File: config.mk
export PLATFORM = asap7
export DESIGN_NAME = wptr_full_lvl
export DESIGN_NICKNAME = d
export VERILOG_FILES = /design/src/rtl/fifo_pkg.sv /design/src/rtl/gray2bin.sv /design/src/rtl/wptr_full_lvl.sv
export SDC_FILE = /design/constraint.sdc
export NUM_CORES = 1
export LEC_CHECK = 0
export BUFFER_PORTS_ARGS = -buffer_cell BUFx2_ASAP7_75t_R
export CAP_MARGIN = 0
export CORE_ASPECT_RATIO = 0.6
export CORE_MARGIN = 0.5
export CORE_UTILIZATION = 50
export CORNER = BC
export CTS_CLUSTER_SIZE = 14
export DETAILED_ROUTE_END_ITERATION = 8
export PLACE_DENSITY_LB_ADDON = 0.08
export SLEW_MARGIN = 30
export SYNTH_ARGS = -nofsm -noshare
export SYNTH_HDL_FRONTEND = slang
export SYNTH_SLANG_ARGS = --single-unit
export TNS_END_PERCENT = 20
File: constraint.sdc
# times in ps, capacitances in fF
create_clock -name wclk -period 410 [get_ports wclk]
set_clock_uncertainty 5 [all_clocks]
set_input_delay 82 -clock wclk [delete_from_list [all_inputs] [get_ports wclk]]
set_output_delay 82 -clock wclk [all_outputs]
set_load 2 [all_outputs]
File: src/rtl/fifo_pkg.sv
// Shared async-FIFO definitions: default geometry, default almost-full
// threshold and a width-generic binary-to-Gray helper.
package fifo_pkg;

    localparam int ADDRSIZE_DEF  = 4;
    localparam int DEPTH_DEF     = 2 ** ADDRSIZE_DEF;
    localparam int AFULL_RST_DEF = 12;

    // Wide enough for the largest legal pointer (ADDRSIZE = 12 -> 13 bits);
    // callers zero-extend on the way in and truncate on the way out.
    localparam int GRAY_MAX_W = 16;

    function automatic logic [GRAY_MAX_W-1:0] bin2gray(input logic [GRAY_MAX_W-1:0] bin);
        return bin ^ (bin >> 1);
    endfunction

endpackage

File: src/rtl/gray2bin.sv
// Combinational Gray-to-binary converter; each binary bit is the XOR of all
// Gray bits at or above it. Shared by the write and read pointer blocks.
module gray2bin #(
    parameter int N = 5
) (
    input  logic [N-1:0] gray,
    output logic [N-1:0] bin
);

    // A reduction over the upper slice avoids a self-referencing ripple chain.
    for (genvar i = 0; i < N; i++) begin : g_bit
        assign bin[i] = ^gray[N-1:i];
    end

endmodule

File: src/rtl/wptr_full_lvl.sv
// Write-domain pointer/status block for the async FIFO: binary and Gray write
// pointers, full flag, fill level, programmable almost-full and sticky overflow.
module wptr_full_lvl
    import fifo_pkg::*;
#(
    parameter int ADDRSIZE  = ADDRSIZE_DEF,
    parameter int AFULL_RST = AFULL_RST_DEF
) (
    input  logic                wclk,
    input  logic                wrst_n,
    input  logic                winc,
    input  logic [ADDRSIZE:0]   wq2_rptr,
    input  logic [ADDRSIZE:0]   wafull_thr,
    input  logic                wovf_clr,
    output logic [ADDRSIZE-1:0] waddr,
    output logic [ADDRSIZE:0]   wptr,
    output logic                wfull,
    output logic                walmost_full,
    output logic [ADDRSIZE:0]   wlevel,
    output logic                woverflow
);

    localparam int W = ADDRSIZE + 1;

    logic [W-1:0] wbin_q, wbin_d;
    logic [W-1:0] wptr_q, wptr_d;
    logic [W-1:0] wlevel_q, wlevel_d;
    logic         wfull_q, wfull_d;
    logic         wafull_q, wafull_d;
    logic         wovf_q, wovf_d;
    logic [W-1:0] rbin;
    logic         wen;
    logic [31:0]  thr;

    gray2bin #(.N(W)) u_rptr_g2b (
        .gray (wq2_rptr),
        .bin  (rbin)
    );

    // NOTE: every signal assigned here gets a value on every path, so no latch is inferred.
    always_comb begin
        wen    = winc & ~wfull_q;
        wbin_d = wbin_q + {{ADDRSIZE{1'b0}}, wen};
        wptr_d = W'(bin2gray(GRAY_MAX_W'(wbin_d)));

        // Full when the write pointer is one whole lap ahead of the read pointer.
        wfull_d  = (wptr_d == {~wq2_rptr[ADDRSIZE:ADDRSIZE-1], wq2_rptr[ADDRSIZE-2:0]});
        wlevel_d = wbin_d - rbin;

        thr      = (wafull_thr == '0) ? 32'(AFULL_RST) : 32'(wafull_thr);
        wafull_d = ({{(32-W){1'b0}}, wlevel_d} >= thr);

        // Set has priority so a rejected write is never lost to a same-cycle clear.
        if (winc && wfull_q) begin
            wovf_d = 1'b1;
        end else if (wovf_clr) begin
            wovf_d = 1'b0;
        end else begin
            wovf_d = wovf_q;
        end
    end

    // NOTE: state registers use non-blocking assignments so every flop samples pre-edge values.
    always_ff @(posedge wclk) begin
        if (!wrst_n) begin
            wbin_q   <= '0;
            wptr_q   <= '0;
            wlevel_q <= '0;
            wfull_q  <= 1'b0;
            wafull_q <= 1'b0;
            wovf_q   <= 1'b0;
        end else begin
            wbin_q   <= wbin_d;
            wptr_q   <= wptr_d;
            wlevel_q <= wlevel_d;
            wfull_q  <= wfull_d;
            wafull_q <= wafull_d;
            wovf_q   <= wovf_d;
        end
    end

    assign waddr        = wbin_q[ADDRSIZE-1:0];
    assign wptr         = wptr_q;
    assign wfull        = wfull_q;
    assign walmost_full = wafull_q;
    assign wlevel       = wlevel_q;
    assign woverflow    = wovf_q;

endmodule

==> key figures, run 1 <==
Run status
  • Run status: complete, no violations

STA
  • Tcrit/Tclk final: 0.839
  • Max Slew Vio Count: 0
  • Final setup fails: 0
  • Max-slew headroom: 0.848
  • Slew @ Worst Pin: 48.7 ps
  • RSZ-0062 raised after global routing: false
  • Hold Slack: 51.6 ps
  • Fmax: 2910 MHz
  • Final Critical Period: 344 ps
  • Final hold violation count: 0
  • Slack of the critical path: 66.0 ps
  • Setup tns final: 0 ps

Logic synthesis
  • Ys async rst share: 0
  • Synth top area cells: DFFHQNx1, XNOR2x2, AND2x2
  • Count of different cell masters after synthesis: 31
  • Top cells by count, synth: INVx1, DFFHQNx1, AND2x2
  • Main combinational cell family by area after synthesis: simple AND/OR/NAND/NOR gates
  • Post-synthesis adder-cell area fraction: 0.0387
  • Compound-Gate Fraction of Synth Area: 0.157
  • Main flop type after synthesis: DFFHQNx1
  • Xor/xnor share of the synthesized area: 0.198
  • Synthesis Warnings: 1
  • Most common cell in the netlist: INVx1
  • Largest area contributor in the netlist: DFFHQNx1
  • Seq/Total Area, Yosys: 0.286
  • Synth top area share: 0.286
  • Syn_area_per_cell: 0.125 um^2
  • Post-synthesis register bit count: 17
  • Cells after Synth: 139
  • Simple-gate share of the synthesized area: 0.234
  • Syn_nets: 155
  • Synthesized area: 17.3 um^2

Placed design
  • Gpl congestion: 0.521
  • # port buffers: 30
  • Placed cell areas: 20.5 um^2
  • DP HPWL: 238 um
  • Worst slack, placed: 25.3 ps

Routing
  • M4 wire len: 29 um
  • Via Count: 1171
  • Pre-Repair DR Iteration Count: 3
  • WL M3: 123 um
  • Iteration-0 DRC Markers: 31
  • Final ANT Viol Nets: 0
  • Wl on M2: 118 um
  • Total routed wirelength: 281 um
  • Mean number of vias per cell: 5.71
  • Residual DRC count: 0
  • Post-DR wirelength/cell: 1.37 um

Floorplan
  • FP Rows: 16
  • DIE AREA: 47.8 um^2
  • Initial Util: 0.531
  • Core area: 32.7 um^2
  • I/O pins: 31
  • DIE WIDTH: 8.60 um
  • Die height: 5.56 um

CTS
  • Setup Buffers After CTS: 0
  • Cts repair resizes: 0
  • H-tree levels: 1
  • Total CTS buffers: 3
  • Clk slew on worst S/H paths: 23 ps
  • CTS root buf: BUFx2
  • Worst skew pair latency: 34 ps
  • Max clock buf depth: 2
  • Clock sink count: 17
  • CTS Hold Buffers Added: 0
  • CTS tree: done

Layout
  • Synthesis-to-layout area growth: 20.7%
  • Final core utilization: 0.641
  • Fraction of layout cells with a size suffix above 1: 0.520
  • Final Cell Area: 20.9 um^2
  • N_diodes: 0
  • Final net count: 190

Worst setup path
  • Crit Path Class: input pin to flop
  • Crit Path Max Fanout: 5
  • Setup crit start kind: input pin
  • CP endpoint kind: flop
  • Crit path required time: 432 ps
  • Data arrival, critical path: 366 ps

Global routing
  • Largest net degree at the start of global routing: 16
  • Global-route wire length before repair: 476 um
  • Gr ovfl total: 0
  • Vias in the first global route: 1150
  • Gr usage total: 0.0827

Job
  • Max-capacitance violation count: 0

Power and ir drop
  • P_leak: 13.8 nW
  • Power per cell area: 10900 nW/um^2
  • Worst VDD drop: 0.00221 V

Hold path
  • Min-delay worst type: flop to flop
## final timing paths
path | start | end | slack, ps | cells after the start
setup / recovery | wq2_rptr[4] | walmost_full | 66 | 13
hold / removal | woverflow | woverflow | 52 | 3
setup reg to reg | wbin_q[0] | walmost_full | 115 | 11
hold reg to reg | woverflow | woverflow | 52 | 3
## layout make-up
class | count | area [um^2]
tap | 32 | 0.933
clock buffer | 4 | 0.452
timing repair buffer | 31 | 2.27
fill | 178 | 11.7
multi-input combinational | 89 | 10.9
sequential | 17 | 4.96
inverter | 32 | 1.43
## cell families (layout without fill, tap and decap cells)
| family | after synthesis | count (layout) |
|---|---|---|
| AO/OA/AOI/OAI | 21 | 21 |
| XOR/XNOR | 21 | 21 |
| adder cells (fa/ha/maj) | 4 | 4 |
| buffers and inverters | 33 | 67 |
| flip-flops | 17 | 17 |
| AND/OR/NAND/NOR | 43 | 43 |
## report_power, final
part / switching (mW) / leakage [nW] / internal [mW]
Sequential: 0.00311 / 2.76 / 0.0738
Clock: 0.0211 / 0.359 / 0.0263
Combinational: 0.0479 / 10.7 / 0.0558
## worst max-delay path, stage by stage
cell and delay (ps):
BUFx2 15, XOR2x2 34, XNOR2x1 25, XOR2x1 25, NOR2x1 13, FAx1 28
FAx1 36, BUFx3 22, OAI21x1 11, AO31x2 20, OA21x2 17, MAJx2 17
OA211x2 18
## sequential cells by signal, summed over array words and instances, names as in the netlist
register	cells
wlevel	5
wfull	1
wbin_q	5
wptr	4
walmost_full	1
woverflow	1
## through the flow
stage / power [mW] / cells
after floorplan: 0.162 / 139
after global placement: 0.183 / 201
after detailed placement: 0.184 / 201
after CTS: 0.230 / 205
after global routing: 0.236 / 205
final: 0.228 / 205
## cells in the final DEF, fill, tap and decap left out
cell      count
AND2x2       15
AND2x4        1
AND3x1        5
AND4x1        1
AND4x2        1
AO21x1        1
AO22x1        1
AO31x2        1
AOI211x1      1
BUFx12        1
BUFx2        33
BUFx3         1
DFFHQNx1     17
FAx1          2
INVx1        30
INVx2         2
MAJx2         2
NAND2x1       3
NAND3x1       1
NOR2x1        6
NOR3x1        1
OA211x2       5
OA21x2        6
OA31x2        2
OAI21x1       4
OR2x2         3
OR3x1         4
OR4x1         1
OR5x1         1
XNOR2x1       3
XNOR2x2      13
XOR2x1        1
XOR2x2        4
## metal layers
layer / up-vias / share of wire / global-route usage
M3: 70 / 0.44 / 0.155
M6: 0 / 0 / 0
M5: 0 / 0.036 / 0.0281
M4: 19 / 0.10 / 0.0364
M2: 589 / 0.42 / 0.185
M7: - / 0 / 0
M1: 493 / - / -
No activity file was read; power rests on OpenSTA's default activity.
==> run 2: changes to the inputs <==
- clock period: 410 -> 355 ps (I/O delays scaled with it)
==> run 2 against run 1 <==
Effect of this change: die area did not move; global-route usage barely moved; critical path depth did not move; clock-buffer cell count did not move; register-to-register slack got worse by 55 ps; clock power rose by 17%; non-clock buffer count rose by 7; sequential share of layout area fell by 0.67 points; highest routed layer unchanged; cell area rose by 2.9%; sequential power rose by 16%; cell count rose by 3.4%; critical endpoint unchanged.
==> key figures, run 2 (synthesis gave the netlist of run 1 again) <==
Run status
  • Run status: complete, no violations

Floorplan
  • DIE AREA: 47.8 um^2 (unchanged)
  • Core area: 32.7 um^2 (unchanged)
  • FP Rows: 16 (unchanged)
  • Die height: 5.56 um (unchanged)
  • Initial Util: 0.531 (unchanged)
  • I/O pins: 31 (unchanged)
  • DIE WIDTH: 8.60 um (unchanged)

STA
  • Fmax: 3190 MHz
  • Final hold violation count: 0 (unchanged)
  • Max Slew Vio Count: 0 (unchanged)
  • Tcrit/Tclk final: 0.882
  • Slew @ Worst Pin: 50.4 ps (+1.70 ps)
  • Setup tns final: 0 ps (unchanged)
  • Final Critical Period: 313 ps
  • Max-slew headroom: 0.843 (-0.00531)
  • RSZ-0062 raised after global routing: false
  • Final setup fails: 0 (unchanged)

Global routing
  • Gr ovfl total: 0 (unchanged)
  • Vias in the first global route: 1157 (+0.61%)
  • Gr usage total: 0.0829 (+0.000212)
  • Global-route wire length before repair: 492 um (+3.4%)
  • Largest net degree at the start of global routing: 16 (unchanged)

Routing
  • Mean number of vias per cell: 5.73 (+0.33%)
  • Total routed wirelength: 295 um (+5.0%)
  • Residual DRC count: 0 (unchanged)
  • Iteration-0 DRC Markers: 20 (-35%)
  • Post-DR wirelength/cell: 1.39 um (+1.5%)
  • Via Count: 1215 (+3.8%)
  • Pre-Repair DR Iteration Count: 2 (-1)
  • Final ANT Viol Nets: 0 (unchanged)

Power and ir drop
  • Power Total: 272 uW (+19%)
  • P_leak: 14.3 nW (+3.3%)
  • Worst VDD drop: 0.00311 V (+41%)
  • Power per cell area: 12600 nW/um^2 (+16%)

Worst setup path
  • Crit Path Max Fanout: 5 (unchanged)
  • FF-to-FF path depth: 11 (unchanged)
  • Crit path largest cell delay: 37 ps (about the same)
  • Worst reg2reg endpoint: walmost_full
  • Crit. path cell count: 13 (unchanged)
  • R2R Setup Slk: 60 ps (-55 ps)
  • Cell Chain, Critical Path: BUFx2 -> XOR2x2 -> XNOR2x1 -> XOR2x1 -> NOR2x1 -> FAx1 -> FAx1 -> BUFx3 -> OAI21x1 -> AO31x2 -> OA21x2 -> MAJx2 -> OA211x2
  • Crit Path Class: input pin to flop
  • CP endpoint kind: flop
  • Cell family with most CP delay: adder cells
  • R2R Path Start: wbin_q[0]
  • Crit path required time: 376 ps (-55 ps)
  • Data arrival, critical path: 334 ps (-31 ps)
  • CP Buf/Inv Count: 2 (unchanged)
  • Crit-path most repeated cell: FAx1
  • Slowest cell on crit path: FAx1
  • Setup crit start kind: input pin

Placed design
  • # port buffers: 30 (unchanged)
  • Dpl cells: 208 (+3.5%)
  • Gpl congestion: 0.519 (-0.35%)
  • DP HPWL: 250 um (+5.2%)

CTS
  • H-tree levels: 1 (unchanged)
  • Total CTS buffers: 3 (unchanged)
  • CTS tree: done
  • Clock sink count: 17 (unchanged)
  • CTS Hold Buffers Added: 0 (unchanged)
  • Clk slew on worst S/H paths: 24 ps (about the same)
  • CTS root buf: BUFx2
  • Setup Buffers After CTS: 0 (unchanged)
  • Max clock buf depth: 2 (unchanged)
  • Worst skew pair latency: 34 ps (about the same)
  • Cts repair resizes: 0 (unchanged)

Hold path
  • HP Start: woverflow
  • Hold path depth: 3 (unchanged)
  • Min-delay worst type: flop to flop
  • Hold path endpoint: woverflow

Layout
  • Fillers: 179 (+0.56%)
  • Commonest non-fill, non-tap cell in the layout: BUFx2
  • Most frequent cells in the layout: BUFx2, INVx1, DFFHQNx1, AND2x2, XNOR2x2
  • Fraction of layout cells with a size suffix above 1: 0.539 (+0.0187)
  • N_diodes: 0 (unchanged)
  • Fin cells: 212 (+3.4%)
  • Final net count: 197 (+3.7%)
  • Synthesis-to-layout area growth: 24.2%
  • Final core utilization: 0.659 (+0.0188)

Job
  • Max-capacitance violation count: 0 (unchanged)
==> run 2: worst reg2reg max path, stage by stage (launching register included) <==
cell,delay [ps]
DFFHQNx1,54
NOR2x1,20
AND2x2,22
OR2x2,19
FAx1,25
FAx1,38
BUFx3,22
OAI21x1,11
AO31x2,20
OA21x2,16
MAJx2,17
OA211x2,18
==> run 2: area by class of cell <==
cell class / count / area (um^2) / area share
clock buffer: 4 / 0.452 / 0.0210
inverter: 32 / 1.43 / 0.0664
multi-input combinational: 89 / 10.9 / 0.505
sequential: 17 / 4.96 / 0.230
tap: 32 / 0.933 / 0.0433
timing repair buffer: 38 / 2.89 / 0.134
==> run 2: worst max-delay path by stage <==
stage | startpoint | endpoint
2_1_floorplan | wq2_rptr[4] | walmost_full
3_3_place_gp | wq2_rptr[4] | walmost_full
3_5_place_dp | wq2_rptr[4] | walmost_full
4_1_cts | wq2_rptr[4] | walmost_full
5_1_grt | wq2_rptr[4] | walmost_full
6_report | wq2_rptr[4] | walmost_full
==> run 2: power by group <==
group          switching (mW)  internal, mW
combinational          0.0570        0.0702
clock                  0.0251        0.0305
sequential            0.00363        0.0852
total                  0.0858         0.186
==> run 2: metrics by stage <==
stage	hold WS, ps	instance area, um^2	worst slack (ps)
floorplan	51.4	17.3	-21.9
global placement	50.4	21.1	7.40
detailed placement	50.5	21.1	1.18
CTS	51.4	21.5	43.1
global route	53.1	21.5	35.6
finish	50.9	21.5	41.9
==> run 2: per-layer routing <==
layer,part of all wire,up-vias,track usage,wire [um]
M6,0,0,0,0
M2,0.45,628,0.204,134
M5,0.034,0,0.0141,10
M3,0.42,63,0.146,123
M1,-,507,-,-
M4,0.092,17,0.0381,27
M7,0,-,0,0
==> run 3: changes to the inputs <==
- CAP_MARGIN: 0 -> 20
- RECOVER_POWER: unset -> 25
==> run 3 against run 2 <==
Effect of this change: fmax about the same; register-to-register slack about the same; clock-buffer cell count unchanged; global-route usage unchanged; sequential cell count unchanged; first-iteration DRC count up 50%; setup slack about the same; critical path type unchanged; critical endpoint unchanged; largest power group unchanged.
==> key figures, run 3 (synthesis gave the netlist of run 1 again) <==
Run status
  • Run status: complete, no violations

Floorplan
  • DIE AREA: 47.8 um^2 (unchanged)
  • Die height: 5.56 um (unchanged)
  • DIE WIDTH: 8.60 um (unchanged)
  • Core area: 32.7 um^2 (unchanged)
  • FP Rows: 16 (unchanged)
  • I/O pins: 31 (unchanged)
  • Initial Util: 0.531 (unchanged)

Worst setup path
  • Setup crit start kind: input pin
  • Crit Path Max Fanout: 5 (unchanged)
  • Crit Path Class: input pin to flop
  • Data arrival, critical path: 335 ps (about the same)
  • CP endpoint kind: flop
  • Crit path required time: 377 ps (about the same)

Layout
  • Synthesis-to-layout area growth: 23.8%
  • Final net count: 197 (unchanged)
  • FF+latch area: 4.96 um^2 (unchanged)
  • Fraction of layout cells with a size suffix above 1: 0.533 (-0.00556)
  • Final Cell Area: 21.5 um^2 (-0.34%)
  • Fillers: 181 (+1.1%)
  • Commonest non-fill, non-tap cell in the layout: BUFx2
  • Fin cells: 212 (unchanged)
  • N_diodes: 0 (unchanged)
  • Final core utilization: 0.657 (-0.00223)
  • Most frequent cells in the layout: BUFx2, INVx1, DFFHQNx1, AND2x2, XNOR2x2
  • Multi-input gate area: 10.8 um^2 (-0.67%)

CTS
  • CTS root buf: BUFx2
  • CTS tree: done
  • Worst skew pair latency: 34 ps (about the same)
  • CTS Hold Buffers Added: 0 (unchanged)
  • H-tree levels: 1 (unchanged)
  • Total CTS buffers: 3 (unchanged)
  • Clock sink count: 17 (unchanged)
  • Clk slew on worst S/H paths: 24 ps (about the same)
  • Max clock buf depth: 2 (unchanged)
  • Cts repair resizes: 0 (unchanged)
  • Setup Buffers After CTS: 0 (unchanged)

STA
  • Fmax: 3190 MHz (about the same)
  • Final setup fails: 0 (unchanged)
  • Max Slew Vio Count: 0 (unchanged)
  • RSZ-0062 raised after global routing: false
  • Final Critical Period: 313 ps (+0.0368 ps)
  • Final hold violation count: 0 (unchanged)
  • Max-slew headroom: 0.843 (about the same)
  • Hold Slack: 50.8 ps (-0.0664 ps)
  • Slew @ Worst Pin: 50.2 ps (-0.183 ps)
  • Tcrit/Tclk final: 0.882 (about the same)

Placed design
  • Dpl cells: 208 (unchanged)
  • DP HPWL: 250 um (unchanged)
  • Placed cell areas: 21.1 um^2 (unchanged)
  • # port buffers: 30 (unchanged)
  • Gpl congestion: 0.519 (unchanged)

Routing
  • Via Count: 1205 (-0.82%)
  • Final ANT Viol Nets: 0 (unchanged)
  • Pre-Repair DR Iteration Count: 2 (unchanged)
  • Post-DR wirelength/cell: 1.39 um (unchanged)
  • Residual DRC count: 0 (unchanged)
  • Total routed wirelength: 295 um (unchanged)
  • Mean number of vias per cell: 5.68 (-0.82%)
  • Iteration-0 DRC Markers: 30 (+50%)

Power and ir drop
  • Worst VDD drop: 0.00311 V (+0.15%)
  • P_leak: 14.2 nW (-0.87%)
  • Power per cell area: 12700 nW/um^2 (+0.35%)
  • Power Total: 272 uW (about the same)

Hold path
  • Min-delay worst type: flop to flop

Global routing
  • Largest net degree at the start of global routing: 16 (unchanged)
  • Gr ovfl total: 0 (unchanged)
  • Global-route wire length before repair: 492 um (unchanged)
  • Gr usage total: 0.0829 (unchanged)
  • Vias in the first global route: 1157 (unchanged)

Job
  • Max-capacitance violation count: 0 (unchanged)
run 3: cell count changes in the layout (fill, tap and decap cells not counted):
cell / delta
AND4x1: +1
AND4x2: -1
AND2x2: +1
AND2x4: -1
run 3: cell type report:
| class | instances | area share |
|---|---|---|
| multi-input combinational | 89 | 0.503 |
| inverter | 32 | 0.0666 |
| timing repair buffer | 38 | 0.135 |
| tap | 32 | 0.0435 |
| clock buffer | 4 | 0.0211 |
| sequential | 17 | 0.231 |
run 3: path summary, 6_finish.rpt:
kind | slack (ps) | depth (start not counted) | end | startpoint
setup / recovery | 42 | 13 | walmost_full | wq2_rptr[4]
hold / removal | 51 | 3 | woverflow | woverflow
setup reg to reg | 60 | 11 | walmost_full | wbin_q[0]
hold reg to reg | 51 | 3 | woverflow | woverflow
run 3: stage by stage:
step | setup TNS (ps) | worst slack [ps]
floorplan | -21.9 | -21.9
global placement | 0 | 7.40
detailed placement | 0 | 1.18
CTS | 0 | 43.1
global route | 0 | 35.6
finish | 0 | 41.9
run 3: per-layer routing:
metal  share of wire  routed length [um]  track usage
M7                 0                   0            0
M3              0.41                 121        0.146
M5             0.037                  11       0.0141
M6                 0                   0            0
M4             0.098                  29       0.0381
M2              0.45                 132        0.204
run 3: critical path: stages:
cell and delay (ps):
BUFx2 13, XOR2x2 27, XNOR2x1 19, XOR2x1 21, NOR2x1 13, FAx1 28
FAx1 37, BUFx3 22, OAI21x1 10, AO31x2 20, OA21x2 16, MAJx2 17
OA211x2 18
run 3: power by group:
part           internal, mW  switching [mW]
sequential           0.0852         0.00361
clock                0.0305          0.0254
combinational        0.0700          0.0570
total                 0.186          0.0860
